### src/rtl/flag_datapath_pkg.sv
// rtl/flag_datapath_pkg.sv - shared widths, ALU opcodes, flag bit indices and B-mux selects
package flag_datapath_pkg;

    localparam int DATA_W   = 16;
    localparam int NUM_REGS = 16;
    localparam int IDX_W    = 4;
    localparam int FLAG_W   = 5;

    // Flag register layout {N,Z,F,L,C}
    localparam int FLAG_C = 0;
    localparam int FLAG_L = 1;
    localparam int FLAG_F = 2;
    localparam int FLAG_Z = 3;
    localparam int FLAG_N = 4;

    typedef enum logic [3:0] {
        OP_ADD = 4'd0,
        OP_SUB = 4'd1,
        OP_CMP = 4'd2,
        OP_AND = 4'd3,
        OP_OR  = 4'd4,
        OP_XOR = 4'd5,
        OP_NOT = 4'd6,
        OP_LSH = 4'd7,
        OP_RSH = 4'd8,
        OP_MOV = 4'd9
    } alu_op_e;

    typedef enum logic [1:0] {
        B_SEL_REG   = 2'd0,
        B_SEL_IMM   = 2'd1,
        B_SEL_FLAGS = 2'd2,
        B_SEL_ZERO  = 2'd3
    } b_sel_e;

endpackage

### src/rtl/flag_datapath_alu_core.sv
// rtl/flag_datapath_alu_core.sv - combinational ALU producing result and {N,Z,F,L,C} flag vector
module flag_datapath_alu_core
    import flag_datapath_pkg::*;
(
    input  logic [3:0]        opcode,
    input  logic [DATA_W-1:0] a,
    input  logic [DATA_W-1:0] b,
    output logic [DATA_W-1:0] result,
    output logic [FLAG_W-1:0] flags
);

    logic [DATA_W:0] sum;
    logic [DATA_W:0] diff;
    logic            carry;
    logic            ovf;
    logic            less;
    logic            neg;
    logic            zero;

    // Extra top bit gives carry-out for ADD and borrow for SUB/CMP
    assign sum  = {1'b0, a} + {1'b0, b};
    assign diff = {1'b0, a} - {1'b0, b};

    always_comb begin
        result = '0;
        carry  = 1'b0;
        ovf    = 1'b0;
        less   = 1'b0;
        case (opcode)
            OP_ADD: begin
                result = sum[DATA_W-1:0];
                carry  = sum[DATA_W];
                ovf    = (a[DATA_W-1] == b[DATA_W-1]) && (sum[DATA_W-1] != a[DATA_W-1]);
            end
            OP_SUB: begin
                result = diff[DATA_W-1:0];
                carry  = diff[DATA_W];
                less   = diff[DATA_W];
                ovf    = (a[DATA_W-1] != b[DATA_W-1]) && (diff[DATA_W-1] != a[DATA_W-1]);
            end
            OP_CMP: begin
                result = diff[DATA_W-1:0];
                less   = diff[DATA_W];
            end
            OP_AND: result = a & b;
            OP_OR:  result = a | b;
            OP_XOR: result = a ^ b;
            OP_NOT: result = ~a;
            OP_LSH: result = a << b[3:0];
            OP_RSH: result = a >> b[3:0];
            OP_MOV: result = b;
            default: result = '0;
        endcase
    end

    // CMP reports a signed ordering in N and equality in Z rather than result sign/zero
    always_comb begin
        neg  = result[DATA_W-1];
        zero = (result == '0);
        if (opcode == OP_CMP) begin
            neg  = $signed(a) < $signed(b);
            zero = (a == b);
        end
    end

    always_comb begin
        flags         = '0;
        flags[FLAG_N] = neg;
        flags[FLAG_Z] = zero;
        flags[FLAG_F] = ovf;
        flags[FLAG_L] = less;
        flags[FLAG_C] = carry;
    end

endmodule

### src/rtl/flag_datapath.sv
// rtl/flag_datapath.sv - 16x16 register file, B-operand mux, ALU and flag register
module flag_datapath
    import flag_datapath_pkg::*;
(
    input  logic                clk,
    input  logic                rst,
    input  logic [NUM_REGS-1:0] reg_en,
    input  logic [IDX_W-1:0]    reg_a,
    input  logic [IDX_W-1:0]    reg_b,
    input  logic [DATA_W-1:0]   imm,
    input  logic [1:0]          b_sel,
    input  logic [3:0]          opcode,
    input  logic                flag_en,
    output logic [DATA_W-1:0]   alu_out,
    output logic [FLAG_W-1:0]   flags
);

    logic [DATA_W-1:0] regs [NUM_REGS];
    logic [FLAG_W-1:0] flag_q;
    logic [FLAG_W-1:0] alu_flags;
    logic [DATA_W-1:0] a_opnd;
    logic [DATA_W-1:0] b_opnd;

    assign a_opnd = regs[reg_a];

    // Flags word reads the registered value, so a same-cycle flag_en sees the old flags
    always_comb begin
        b_opnd = '0;
        case (b_sel)
            B_SEL_REG:   b_opnd = regs[reg_b];
            B_SEL_IMM:   b_opnd = imm;
            B_SEL_FLAGS: b_opnd = {{(DATA_W-FLAG_W){1'b0}}, flag_q};
            default:     b_opnd = '0;
        endcase
    end

    flag_datapath_alu_core u_alu_core (
        .opcode (opcode),
        .a      (a_opnd),
        .b      (b_opnd),
        .result (alu_out),
        .flags  (alu_flags)
    );

    always_ff @(posedge clk or posedge rst) begin
        if (rst) begin
            for (int i = 0; i < NUM_REGS; i++) begin
                regs[i] <= '0;
            end
        end else begin
            for (int i = 0; i < NUM_REGS; i++) begin
                if (reg_en[i]) begin
                    regs[i] <= alu_out;
                end
            end
        end
    end

    always_ff @(posedge clk or posedge rst) begin
        if (rst) begin
            flag_q <= '0;
        end else if (flag_en) begin
            flag_q <= alu_flags;
        end
    end

    assign flags = flag_q;

endmodule

### config.mk
export PLATFORM = asap7
export DESIGN_NAME = flag_datapath
export DESIGN_NICKNAME = d
export VERILOG_FILES = /design/src/rtl/flag_datapath_pkg.sv /design/src/rtl/flag_datapath_alu_core.sv /design/src/rtl/flag_datapath.sv
export SDC_FILE = /design/constraint.sdc
export NUM_CORES = 1
export LEC_CHECK = 0
export BUFFER_PORTS_ARGS = -buffer_cell BUFx2_ASAP7_75t_R
export CORE_ASPECT_RATIO = 1.75
export CORE_UTILIZATION = 39
export CORNER = BC
export CTS_CLUSTER_DIAMETER = 20
export CTS_CLUSTER_SIZE = 14
export DETAILED_ROUTE_END_ITERATION = 12
export PLACE_DENSITY_LB_ADDON = 0.25
export SETUP_SLACK_MARGIN = 40.0
export SLEW_MARGIN = 15
export SYNTH_ARGS = -nofsm -noshare
export SYNTH_HDL_FRONTEND = slang
export SYNTH_HIERARCHICAL = 1
export SYNTH_MINIMUM_KEEP_SIZE = 0
export SYNTH_SLANG_ARGS = --single-unit
export TNS_END_PERCENT = 20
### constraint.sdc
# times in ps, capacitances in fF
create_clock -name clk -period 500 [get_ports clk]
set_input_delay 0 -clock clk [delete_from_list [all_inputs] [get_ports clk]]
set_output_delay 0 -clock clk [all_outputs]
set_load 1 [all_outputs]
==> parameters.txt, run 1 <==
Parameter                              Value

Run status
  Result of the run ... finished with violations
  Violations in the final reports ... setup timing

Layout
  Final standard cell count with taps included and fillers excluded ... about 3.4k
  Share of layout cells above drive strength 1 ... 40.77%
  # nets final ... 3145
  Antenna Diode Count ... 0
  Relative area change from synthesis to final layout ... 15.42%
  Post-route cell area ... 368.0 sq um

Place
  Port Buffers ... 69
  Post-DP HPWL ... 7362 um
  Placed Area ... 343.8 sq um
  Total instance count after detailed placement ... 3228
  Final weighted congestion in routability-driven placement ... roughly 0.64

Power and ir drop
  Maximum ir drop on the vdd rail ... 0.005125 V
  Sw Share ... 38.73%
  Combinational group share of total power ... 52.2%
  Internal power summed over all cells ... 0.002280 W
  Sw Pwr ... 0.001441 W
  Total power per unit cell area ... 10110 mW/mm^2
  Share of power burned in the clock network ... between 10% and 20%
  Reported leakage power ... roughly 210 nW
  Share of power burned in registers ... 29.2%

STA
  Fin. max-slew vios ... 0
  Worst relative slew slack ... between 40% and 50%
  Setup TNS Final ... -292.6 ps
  Hold Fails Final Rpt ... 0
  Worst-Margin Slew ... 173.1 ps
  RSZ-0062 raised after global routing ... yes
  PnR worst setup slack ... -34.77 ps
  Final Setup Violations ... 18
  Share of the clock period used by the worst path ... 107.0%
  Max Fclk ... 1.870 GHz
  Final critical delay including setup and external delays ... 534.8 ps
  Largest clock skew in the final design ... 11.39 ps

Worst setup path
  Max FO, Critical Path ... 3
  Nature of the critical path endpoint ... output pin
  Kind of critical path ... flop to output pin
  Number of cells traversed by the worst register-to-register path ... 24
  End of the worst register-to-register path ... flags[3]$_DFFE_PP0P_
  RR Startpoint ... regs[193]$_DFFE_PP0P_
  Signal arrival time at the worst endpoint ... 535 ps
  Setup slack of the most critical reg-to-reg path ... -25 ps
  Setup crit start kind ... flop
  Worst EP required ... ~500 ps

Logic synthesis
  Most used flip-flop cell after synthesis ... DFFASRHQNx1_ASAP7_75t_R
  Count of state elements after synthesis ... ~260
  Count leader, synth ... NAND2x1_ASAP7_75t_R
  Count of unique library cells instantiated by Yosys ... 52
  Sequential element share of the synthesized area ... 31.03%
  Cells after Synth ... 2673
  Area share of the leading cell type in the synthesized netlist ... 31.03%
  Number of warnings printed during yosys synthesis ... 33
  Area leader, netlist ... DFFASRHQNx1_ASAP7_75t_R
  Post-synth design cell area ... 318.9 sq um
  Ranking of synthesized cells by instance count ... NAND2x1_ASAP7_75t_R, OA21x2_ASAP7_75t_R, INVx1_ASAP7_75t_R
  Fraction of registers with async set/reset ... 100.0%
  Top area cells in the synthesized netlist ... DFFASRHQNx1_ASAP7_75t_R, NAND2x1_ASAP7_75t_R, OA21x2_ASAP7_75t_R, OA211x2_ASAP7_75t_R, INVx1_ASAP7_75t_R
  Mean post-synth cell area ... around 0.12 sq um

Clock tree
  TritonCTS clock tree ... built
  Root Buffer Master ... BUFx8_ASAP7_75t_R
  Clock insertion delay at the later pin of the skew report ... roughly 76 ps
  Total number of H-tree levels ... 1
  Number of buffers inserted during clock tree synthesis ... 22
  Clock Path Buffers ... 3
  Clock Sinks ... 261
  Clock-pin slew of the registers on the worst-case setup and hold paths ... 15 ps

Run
  Number of max-cap violations ... 0

Drt
  Detail-routed via count per cell ... 8.094
  Number of remaining DRC errors ... 0
  Detailed-routing wirelength on M2 ... roughly 3000 um
  Post-DRT Antenna Nets ... 0
  M3 routed WL ... 5778 um
  Number of iterations in the first detailed-routing pass ... 4
  M4 wire len ... around 1000 um
  Routed wire per std cell ... 3.095 um
  DR iter-0 viols ... 694
  Vias ... 27.28k
  Wirelength, routed ... 10430 um

Floorplanning
  Initial Util ... between 30% and 40%
  Core Rows ... between 100 and 150
  Die ar. ... 940.4 sq um
  IO Pins ... 70
  Standard cell core area ... 808.6 sq um
  Die width ... between 20 and 25 um
  Vertical extent of the die ... around 40 um

Global route
  Overall fraction of global-route tracks in use ... 12.81%
  First-pass GRT wire length ... 14660 um
  Final global-route overflow total ... 0
  Largest net degree at the start of global routing ... 111
  Number of global-route vias before repair ... 23.89k

Worst hold path
  Worst Hold Path EP ... regs[102]$_DFFE_PP0P_
  Hold Path Class ... input pin to flop
  Min-delay src ... reg_en[9]
  Worst Hold Path Cells ... 4
-- how the worst max path moves through the flow --
stage	start	endpoint	slack, ps	depth (start not counted)
3_5_place_dp	reg_a[1]	flags[3]$_DFFE_PP0P_	-2	24
5_1_grt	regs[193]$_DFFE_PP0P_	alu_out[15]	-48	21
3_3_place_gp	reg_a[1]	flags[3]$_DFFE_PP0P_	-0.7	24
4_1_cts	regs[193]$_DFFE_PP0P_	alu_out[15]	-36	21
6_report	regs[193]$_DFFE_PP0P_	alu_out[15]	-35	21
2_1_floorplan	regs[97]$_DFFE_PP0P_	flags[3]$_DFFE_PP0P_	-2	24
-- worst max-delay path, stage by stage (launching register included) --
cell                     delay [ps]
DFFASRHQNx1_ASAP7_75t_R          53
NAND2x1_ASAP7_75t_R               8
OA211x2_ASAP7_75t_R              27
OR3x1_ASAP7_75t_R                19
AND3x1_ASAP7_75t_R               12
AO21x2_ASAP7_75t_R               22
OA211x2_ASAP7_75t_R              26
OA221x2_ASAP7_75t_R              28
OR3x1_ASAP7_75t_R                22
AO21x2_ASAP7_75t_R               22
AND3x4_ASAP7_75t_R               19
AOI211x1_ASAP7_75t_R             13
AOI211x1_ASAP7_75t_R             16
FAx1_ASAP7_75t_R                 42
OAI22x1_ASAP7_75t_R              13
OR4x1_ASAP7_75t_R                27
OR4x1_ASAP7_75t_R                27
AOI211x1_ASAP7_75t_R             13
BUFx3_ASAP7_75t_R                17
INVx3_ASAP7_75t_R                 5
BUFx3_ASAP7_75t_R                12
BUFx6f_ASAP7_75t_R               11
-- power by group through the flow --
stage / Sequential (W) / Combinational, W / Clock (W)
floorplan: 0.00109 / 0.00144 / 0
global route: 0.00110 / 0.00200 / 0.000715
finish: 0.00109 / 0.00194 / 0.000691
global placement: 0.00110 / 0.00174 / 0
CTS: 0.00109 / 0.00184 / 0.000693
detailed placement: 0.00110 / 0.00175 / 0
-- sequential cells by signal, indices dropped and copies added (netlist names) --
register,flops
flags,5
regs,256
-- per-stage QoR --
step           power [W]  utilization (%)  hold slack (ps)  worst slack (ps)
4_1_cts         0.003619            44.70          0.04936            -36.36
6_report        0.003722            45.51            4.560            -34.77
3_3_place_gp    0.002834            42.52            12.04           -0.7297
5_1_grt         0.003811            45.51            5.397            -48.16
3_5_place_dp    0.002851            42.52            11.64            -2.028
2_1_floorplan   0.002528                -            5.445            -1.633
-- cell usage in the layout, fill, tap and decap left out, types with 5 or more instances in the layout --
cell	instances
OR4x1_ASAP7_75t_R	26
NAND2x1_ASAP7_75t_R	511
AOI211x1_ASAP7_75t_R	11
NAND2x2_ASAP7_75t_R	48
INVx3_ASAP7_75t_R	7
AO21x1_ASAP7_75t_R	157
BUFx16f_ASAP7_75t_R	21
AND2x2_ASAP7_75t_R	42
AND4x1_ASAP7_75t_R	21
AOI22x1_ASAP7_75t_R	10
NOR2x1_ASAP7_75t_R	49
AOI21x1_ASAP7_75t_R	13
INVx2_ASAP7_75t_R	11
OR3x1_ASAP7_75t_R	63
AO22x1_ASAP7_75t_R	15
OAI22x1_ASAP7_75t_R	8
TIEHIx1_ASAP7_75t_R	261
OA211x2_ASAP7_75t_R	270
OR2x2_ASAP7_75t_R	24
AND3x1_ASAP7_75t_R	41
BUFx2_ASAP7_75t_R	131
DFFASRHQNx1_ASAP7_75t_R	261
OR5x1_ASAP7_75t_R	5
BUFx3_ASAP7_75t_R	159
XNOR2x2_ASAP7_75t_R	17
AO221x1_ASAP7_75t_R	19
OA21x2_ASAP7_75t_R	365
MAJx2_ASAP7_75t_R	20
AO21x2_ASAP7_75t_R	8
BUFx6f_ASAP7_75t_R	55
AO211x2_ASAP7_75t_R	10
INVx1_ASAP7_75t_R	329
OAI21x1_ASAP7_75t_R	14
XOR2x2_ASAP7_75t_R	10
BUFx12f_ASAP7_75t_R	16
-- routing by layer --
layer | global-route usage (%) | vias to the layer above | share of wire (%)
M1 | - | 9596 | -
M2 | 24.55 | 15450 | 30
M3 | 30.24 | 1963 | 55
M4 | 1.864 | 266 | 9.5
M5 | 4.601 | 8 | 5.3
M6 | 0.02631 | 6 | 0
M7 | 0.5079 | - | 0.27
-- final cells by class --
type,instances,area (sq um)
Clock inverter,2,0.4666
Timing Repair Buffer,370,37.16
Inverter,353,16.17
Clock buffer,22,6.619
Sequential cell,261,98.94
Multi-Input combinational cell,1824,189.1
Fill cell,4182,440.6
Tap cell,278,8.106
Tie cell,261,11.42
-- repair_timing --
item,4_1_cts,5_1_grt
setup buffers,22,17
gates cloned,2,2
setup endpoints to repair,118,183
resized for setup,73,91
hold buffers,74,1
hold endpoints to repair,363,10
pin swaps,55,65
-- logic make-up after synthesis --
kind of cell | after synthesis | share of synthesized area [%]
simple gates | 847 | 23.67
other cells | 1 | 0.01372
buf+inv | 587 | 10.67
xor+xnor | 28 | 1.413
fa+ha+maj | 23 | 1.015
flops | 261 | 31.03
compound gates | 926 | 32.18
(Power assumes the default switching activity.)
==> run 2, diff against run 1 <==
--- a/config.mk
+++ b/config.mk
@@ -9,6 +9,7 @@
 export CORE_ASPECT_RATIO = 1.75
 export CORE_UTILIZATION = 39
 export CORNER = BC
+export CTS_BUF_LIST = BUFx2_ASAP7_75t_R BUFx4_ASAP7_75t_R BUFx8_ASAP7_75t_R
 export CTS_CLUSTER_DIAMETER = 20
 export CTS_CLUSTER_SIZE = 14
 export DETAILED_ROUTE_END_ITERATION = 12
==> run 2 against run 1 <==
  * The flow still finishes with violations (setup timing)
  * Largest cell class unchanged
  * Hold slack better by 0.48 ps
  * Non-clock buffer count down 27
  * Highest routed layer unchanged
  * Via count down 0.92%
  * Fmax up 0.70%
  * First-iteration DRC count down 6.8%
  * Die area unchanged
  * Sequential power about the same
  * Core utilization down 0.85 points
  * Critical endpoint unchanged
  * Setup slack better by 3.7 ps
==> parameters.txt, run 2 (synthesis results as in run 1) <==
Parameter                              Value

Run status
  Result of the run ... finished with violations
  Violations in the final reports ... setup timing

Layout
  Commonest non-fill, non-tap cells in the layout ... NAND2x1_ASAP7_75t_R, OA21x2_ASAP7_75t_R, INVx1_ASAP7_75t_R
  Antenna Diode Count ... 0 (unchanged)
  Register bank with the most flops ... regs
  Relative area change from synthesis to final layout ... 13.25%
  Post-route cell area ... 361.1 sq um (-1.9%)
  Most frequent standard cell in the layout excluding fill and tap cells ... NAND2x1_ASAP7_75t_R
  # nets final ... 3118 (-0.86%)
  Final-layout fill cell count ... 4230 (+1.1%)
  Flip-flop count of the largest register, all copies and words added ... 256 (unchanged)
  Final core area utilization ... 44.66% (-0.85 points)
  Share of layout cells above drive strength 1 ... 39.89% (-0.88 points)
  Area occupied by multi-input gates ... 188.6 sq um (-0.27%)
  Sequential Area ... 98.94 sq um (unchanged)

Global route
  First-pass GRT wire length ... 14480 um (-1.2%)
  Largest net degree at the start of global routing ... 111 (unchanged)
  Number of global-route vias before repair ... 23.67k (-0.91%)
  Overall fraction of global-route tracks in use ... 12.62% (-0.19 points)
  Final global-route overflow total ... 0 (unchanged)

Drt
  DR iter-0 viols ... 647 (-6.8%)
  Wirelength, routed ... 10280 um (-1.4%)
  Routed wire per std cell ... 3.075 um (-0.65%)
  Number of remaining DRC errors ... 0 (unchanged)
  Post-DRT Antenna Nets ... 0 (unchanged)
  Number of iterations in the first detailed-routing pass ... 5 (+1)
  Detail-routed via count per cell ... 8.084 (-0.12%)
  Vias ... 27.03k (-0.92%)

Clock tree
  Clock Path Buffers ... 3 (unchanged)
  Clock-pin slew of the registers on the worst-case setup and hold paths ... 14 ps (about the same)
  Clock Sinks ... 261 (unchanged)
  Clock insertion delay at the later pin of the skew report ... 68 ps (-8 ps)
  TritonCTS clock tree ... built
  Total number of H-tree levels ... 1 (unchanged)
  Root Buffer Master ... BUFx8_ASAP7_75t_R
  Number of buffers inserted during clock tree synthesis ... 22 (unchanged)

Power and ir drop
  Reported leakage power ... 207.6 nW (-3.3%)
  Combinational group share of total power ... 55.1% (+2.9 points)
  Internal power summed over all cells ... 0.002074 W (-9.1%)
  Power after layout ... 0.003454 W (-7.2%)
  Share of power burned in the clock network ... 13.5% (-5.1 points)
  Share of power burned in registers ... 31.4% (+2.2 points)
  Sw Pwr ... 0.001380 W (-4.3%)
  Total power per unit cell area ... 9565 mW/mm^2 (-5.4%)
  Sw Share ... 39.96% (+1.2 points)
  Maximum ir drop on the vdd rail ... 0.005053 V (-1.4%)

Run
  Number of max-cap violations ... 0 (unchanged)

Worst setup path
  Longest individual stage delay on the worst path ... 55 ps (+2 ps)
  Worst path cell trace ... NAND2x1 -> OA211x2 -> OR3x1 -> AND3x1 -> AO21x2 -> OA211x2 -> OA221x2 -> OR3x1 -> AO21x2 -> AND3x4 -> AOI211x1 -> AOI211x1 -> FAx1 -> OAI22x1 -> OR4x1 -> OR4x1 -> AOI211x1 -> BUFx3 -> INVx3 -> BUFx3 -> BUFx6f
  Most repeated library cell on the critical path ... AOI211x1_ASAP7_75t_R
  Nature of the critical path endpoint ... output pin
  Worst EP required ... 500 ps (about the same)
  Buffer and inverter count on the worst path ... 4 (unchanged)
  Highest-delay cell along the critical path ... DFFASRHQNx1_ASAP7_75t_R
  Kind of critical path ... flop to output pin
  Signal arrival time at the worst endpoint ... 531 ps (-4 ps)
  Cell family contributing the most delay on the critical path ... compound AO/OA/AOI/OAI gates
  Setup crit start kind ... flop
  Max FO, Critical Path ... 3 (unchanged)

STA
  Largest clock skew in the final design ... 7.498 ps (-3.889 ps)
  RSZ-0062 raised after global routing ... yes
  Fin. max-slew vios ... 0 (unchanged)
  PnR worst setup slack ... -31.05 ps (+3.718 ps)
  Hold Fails Final Rpt ... 0 (unchanged)
  Share of the clock period used by the worst path ... 106.2% (-0.74 points)
  Final critical delay including setup and external delays ... 531.1 ps (-3.718 ps)
  Worst relative slew slack ... 19.50% (-26 points)
  Final Setup Violations ... 18 (unchanged)
  Max Fclk ... 1.883 GHz (+0.70%)
  Worst-Margin Slew ... 257.6 ps (+84.49 ps)

Floorplanning
  Vertical extent of the die ... 39.83 um (unchanged)
  Die ar. ... 940.4 sq um (unchanged)
  IO Pins ... 70 (unchanged)
  Standard cell core area ... 808.6 sq um (unchanged)
  Core Rows ... 139 (unchanged)
  Die width ... 23.61 um (unchanged)
  Initial Util ... 39.43% (unchanged)

Place
  Port Buffers ... 69 (unchanged)
  Placed Area ... 343.8 sq um (unchanged)
  Pre-CTS setup slack ... -2.028 ps (unchanged)
  Final weighted congestion in routability-driven placement ... 0.6400 (unchanged)
  Post-DP HPWL ... 7362 um (unchanged)

Worst hold path
  Hold Path Class ... input pin to asynchronous set/reset pin
[run 2: cell count changes in the layout (fill, tap and decap cells not counted), sizes merged]
cell | previous run | this run
INV | 354 | 355
CKINVDC | 1 | 0
BUF | 392 | 365
[run 2: area by class of cell]
cell class	instances	share of cell area, %
multi-input combinational	1824	52.23
sequential	261	27.40
timing repair buffer	343	9.383
inverter	353	4.462
tie	261	3.161
tap	278	2.245
clock buffer	22	1.066
clock inverter	2	0.04845
[run 2: worst paths after layout]
path,from,to,slack [ps],cells past startpoint
min in group clk,reg_en[9],regs[101]$_DFFE_PP0P_,6,4
min,rst,regs[221]$_DFFE_PP0P_,5,7
max,regs[193]$_DFFE_PP0P_,alu_out[15],-31,21
max in group asynchronous,rst,regs[76]$_DFFE_PP0P_,406,7
max reg2reg,regs[193]$_DFFE_PP0P_,flags[3]$_DFFE_PP0P_,-28,24
min reg2reg,regs[245]$_DFFE_PP0P_,regs[245]$_DFFE_PP0P_,51,2
[run 2: power groups by stage]
stage	Clock (W)	Combinational (W)	Sequential, W
finish	0.000466	0.00190	0.00108
global route	0.000489	0.00196	0.00109
CTS	0.000470	0.00181	0.00108
detailed placement	0	0.00175	0.00110
global placement	0	0.00174	0.00110
floorplan	0	0.00144	0.00109
[run 2: timing repair]
action / CTS / global route
hold buffers: 58 / 2
pin swaps: 40 / 61
resized for setup: 53 / 87
setup buffers: 9 / 19
endpoints found under the setup margin: 103 / 189
endpoints found under the hold margin: 259 / 9
gates cloned: 2 / 2
[run 2: layer usage]
metal	GRT usage, %	up-vias	wire (um)	share of wire (%)
M7	0.2894	-	33	0.32
M6	0.02631	6	2	0.019
M5	4.618	6	548	5.3
M4	1.954	287	909	8.8
M3	29.60	1828	5671	55
M2	24.40	15360	3118	30
M1	-	9542	-	-
[run 2: metrics by stage]
| stage | setup TNS (ps) | hold slack [ps] | instances |
|---|---|---|---|
| floorplan | -1.633 | 5.445 | 2933 |
| global placement | -0.7297 | 12.04 | 3228 |
| detailed placement | -2.028 | 11.64 | 3228 |
| CTS | -42.93 | 0.1273 | 3321 |
| global route | -463.8 | 3.801 | 3344 |
| finish | -330.5 | 5.037 | 3344 |
[run 2: worst min-delay path, cell delays in order]
cell                delay [ps]
BUFx2_ASAP7_75t_R           10
BUFx2_ASAP7_75t_R           12
BUFx2_ASAP7_75t_R           12
BUFx2_ASAP7_75t_R           12
BUFx2_ASAP7_75t_R           15
INVx5_ASAP7_75t_R            8
BUFx6f_ASAP7_75t_R          28
==> run 3, diff against run 2 <==
--- a/config.mk
+++ b/config.mk
@@ -9,7 +9,7 @@
 export CORE_ASPECT_RATIO = 1.75
 export CORE_UTILIZATION = 39
 export CORNER = BC
-export CTS_BUF_LIST = BUFx2_ASAP7_75t_R BUFx4_ASAP7_75t_R BUFx8_ASAP7_75t_R
+export CTS_BUF_LIST = BUFx4_ASAP7_75t_R
 export CTS_CLUSTER_DIAMETER = 20
 export CTS_CLUSTER_SIZE = 14
 export DETAILED_ROUTE_END_ITERATION = 12
==> run 3 against run 2 <==
  * The run still ends with setup timing unresolved
  * Hold slack lost 2.5 ps
  * Global-route usage grew 0.87 points
  * Cell area up 1.8%
  * Combinational power grew 4%
  * Clock-buffer cell count is the same
  * Clock skew grew 2.0 ps
  * Die area did not move
  * Sequential power is essentially flat
  * Clock power fell by 21%
  * Largest cell class unchanged
  * Largest power group unchanged
==> parameters.txt, run 3 (synthesis results as in run 1) <==
Parameter                              Value

Power and ir drop
  Combinational group share of total power ... 57.8% (+2.7 points)
  Maximum ir drop on the vdd rail ... 0.005179 V (+2.5%)
  Internal power summed over all cells ... 0.002023 W (-2.5%)
  Share of power burned in the clock network ... 10.7% (-2.8 points)
  Sw Pwr ... 0.001408 W (+2.0%)
  Share of power burned in registers ... 31.5% (about the same)
  Power after layout ... 0.003431 W (-0.66%)
  Sw Share ... 41.05% (+1.1 points)
  Total power per unit cell area ... 9338 mW/mm^2 (-2.4%)
  Reported leakage power ... 213.2 nW (+2.7%)

Global route
  Number of global-route vias before repair ... 24.20k (+2.2%)
  Largest net degree at the start of global routing ... 111 (unchanged)
  Final global-route overflow total ... 0 (unchanged)
  First-pass GRT wire length ... 15250 um (+5.3%)
  Overall fraction of global-route tracks in use ... 13.50% (+0.87 points)

Layout
  Flip-flop count of the largest register, all copies and words added ... 256 (unchanged)
  Commonest non-fill, non-tap cells in the layout ... NAND2x1_ASAP7_75t_R, OA21x2_ASAP7_75t_R, INVx1_ASAP7_75t_R
  Antenna Diode Count ... 0 (unchanged)
  Relative area change from synthesis to final layout ... 15.24%
  Share of layout cells above drive strength 1 ... 41.79% (+1.9 points)
  Final core area utilization ... 45.44% (+0.78 points)
  # nets final ... 3187 (+2.2%)
  Most frequent standard cell in the layout excluding fill and tap cells ... NAND2x1_ASAP7_75t_R
  Final standard cell count with taps included and fillers excluded ... 3413 (+2.1%)
  Register bank with the most flops ... regs
  Final-layout fill cell count ... 4217 (-0.31%)

STA
  Worst hold slack ... 2.517 ps (-2.520 ps)
  Worst-Margin Slew ... 244.7 ps (-12.91 ps)
  Max Fclk ... 1.841 GHz (-2.3%)
  Fin. max-slew vios ... 0 (unchanged)
  PnR worst setup slack ... -43.31 ps (-12.25 ps)
  Largest clock skew in the final design ... 9.453 ps (+1.954 ps)
  Final Setup Violations ... 18 (unchanged)
  Worst relative slew slack ... 23.53% (+4.0 points)
  RSZ-0062 raised after global routing ... yes
  Final critical delay including setup and external delays ... 543.3 ps (+12.25 ps)
  Share of the clock period used by the worst path ... 108.7% (+2.5 points)
  Hold Fails Final Rpt ... 0 (unchanged)

Clock tree
  TritonCTS clock tree ... built
  Total number of H-tree levels ... 1 (unchanged)
  Clock Sinks ... 261 (unchanged)
  Number of buffers inserted during clock tree synthesis ... 22 (unchanged)
  Clock insertion delay at the later pin of the skew report ... 81 ps (+13 ps)
  Root Buffer Master ... BUFx4_ASAP7_75t_R
  Clock-pin slew of the registers on the worst-case setup and hold paths ... 24 ps (+9 ps)
  Clock Path Buffers ... 3 (unchanged)

Worst setup path
  Setup crit start kind ... flop
  Signal arrival time at the worst endpoint ... 543 ps (+12 ps)
  Worst EP required ... 500 ps (about the same)
  Max FO, Critical Path ... 3 (unchanged)
  Kind of critical path ... flop to output pin
  Nature of the critical path endpoint ... output pin

Drt
  Number of iterations in the first detailed-routing pass ... 4 (-1)
  Vias ... 27.78k (+2.8%)
  Detail-routed via count per cell ... 8.140 (+0.70%)
  Wirelength, routed ... 10980 um (+6.8%)
  Routed wire per std cell ... 3.217 um (+4.6%)
  Post-DRT Antenna Nets ... 0 (unchanged)
  Number of remaining DRC errors ... 0 (unchanged)
  DR iter-0 viols ... 697 (+7.7%)

Place
  Total instance count after detailed placement ... 3228 (unchanged)
  Port Buffers ... 69 (unchanged)
  Post-DP HPWL ... 7362 um (unchanged)
  Final weighted congestion in routability-driven placement ... 0.6400 (unchanged)
  Pre-CTS setup slack ... -2.028 ps (unchanged)

Floorplanning
  Core Rows ... 139 (unchanged)
  Standard cell core area ... 808.6 sq um (unchanged)
  Die ar. ... 940.4 sq um (unchanged)
  IO Pins ... 70 (unchanged)
  Die width ... 23.61 um (unchanged)
  Initial Util ... 39.43% (unchanged)
  Vertical extent of the die ... 39.83 um (unchanged)

Run
  Number of max-cap violations ... 0 (unchanged)

Worst hold path
  Hold Path Class ... input pin to flop

Run status
  Violations in the final reports ... setup timing
  Result of the run ... finished with violations
## run 3: cell types whose count changed in the layout (fill, tap and decap cells not counted), moves of 6 or more
cell / change
BUFx6f_ASAP7_75t_R: +12
BUFx3_ASAP7_75t_R: +16
NAND2x1_ASAP7_75t_R: -13
INVx1_ASAP7_75t_R: -6
NAND2x2_ASAP7_75t_R: +13
BUFx2_ASAP7_75t_R: +37
BUFx4_ASAP7_75t_R: +22
BUFx8_ASAP7_75t_R: -21
## run 3: stage by stage
stage,area (sq um),TNS (ps)
global route,367.4,-516.5
detailed placement,343.8,-2.028
floorplan,331.3,-1.633
global placement,343.8,-0.7297
CTS,360.6,-57.69
finish,367.4,-322.5
## run 3: routing by layer
layer,track usage [%],wire (um),up-vias
M3,31.65,6045,2096
M5,5.740,707,12
M6,0.03289,5,8
M1,-,-,9680
M4,2.180,1049,361
M2,25.16,3139,15630
M7,0.4607,31,-
## run 3: worst paths after layout
check / from / to / slack, ps / cells after the start
setup / recovery: regs[193]$_DFFE_PP0P_ / alu_out[15] / -43 / 21
hold / removal: reg_en[10] / regs[92]$_DFFE_PP0P_ / 3 / 6
setup reg to reg: regs[193]$_DFFE_PP0P_ / flags[3]$_DFFE_PP0P_ / -27 / 24
hold reg to reg: regs[245]$_DFFE_PP0P_ / regs[245]$_DFFE_PP0P_ / 52 / 2
max in group asynchronous: rst / regs[240]$_DFFE_PP0P_ / 408 / 8
min in group asynchronous: rst / regs[174]$_DFFE_PP0P_ / 4 / 8
## run 3: power groups by stage
stage | Sequential [W] | Clock, W | Combinational [W]
after floorplan | 0.00109 | 0 | 0.00144
after global placement | 0.00110 | 0 | 0.00174
after detailed placement | 0.00110 | 0 | 0.00175
after CTS | 0.00108 | 0.000366 | 0.00187
after global routing | 0.00109 | 0.000386 | 0.00204
final | 0.00108 | 0.000368 | 0.00198
## run 3: critical path, cell delays in order (launching register included)
cell	delay, ps
DFFASRHQNx1_ASAP7_75t_R	56
NAND2x1_ASAP7_75t_R	8
OA211x2_ASAP7_75t_R	28
OR3x1_ASAP7_75t_R	19
AND3x1_ASAP7_75t_R	12
AO21x2_ASAP7_75t_R	22
OA211x2_ASAP7_75t_R	26
OA221x2_ASAP7_75t_R	29
OR3x1_ASAP7_75t_R	24
AO21x2_ASAP7_75t_R	21
AND3x4_ASAP7_75t_R	19
AOI211x1_ASAP7_75t_R	13
AOI211x1_ASAP7_75t_R	16
FAx1_ASAP7_75t_R	43
OAI22x1_ASAP7_75t_R	13
OR4x1_ASAP7_75t_R	26
OR4x1_ASAP7_75t_R	25
AOI211x1_ASAP7_75t_R	14
BUFx3_ASAP7_75t_R	17
INVx3_ASAP7_75t_R	5
BUFx3_ASAP7_75t_R	12
BUFx6f_ASAP7_75t_R	11
## run 3: timing repair
| action | CTS | global route |
|---|---|---|
| gates cloned | 4 | 4 |
| hold buffers | 102 | 1 |
| endpoints found under the setup margin | 115 | 179 |
| pin swaps | 70 | 95 |
| gates resized for setup | 96 | 98 |
| hold endpoints to repair | 412 | 8 |
| setup buffers | 29 | 21 |
## run 3: area by class of cell
type | instances | area (sq um) | area share, %
Timing Repair Buffer | 412 | 40.90 | 11.13
Tie cell | 261 | 11.42 | 3.107
Clock buffer | 22 | 2.245 | 0.6111
Clock inverter | 2 | 0.1604 | 0.04365
Inverter | 353 | 16.30 | 4.436
Tap cell | 278 | 8.106 | 2.206
Sequential cell | 261 | 98.94 | 26.93
Multi-Input combinational cell | 1824 | 189.4 | 51.54
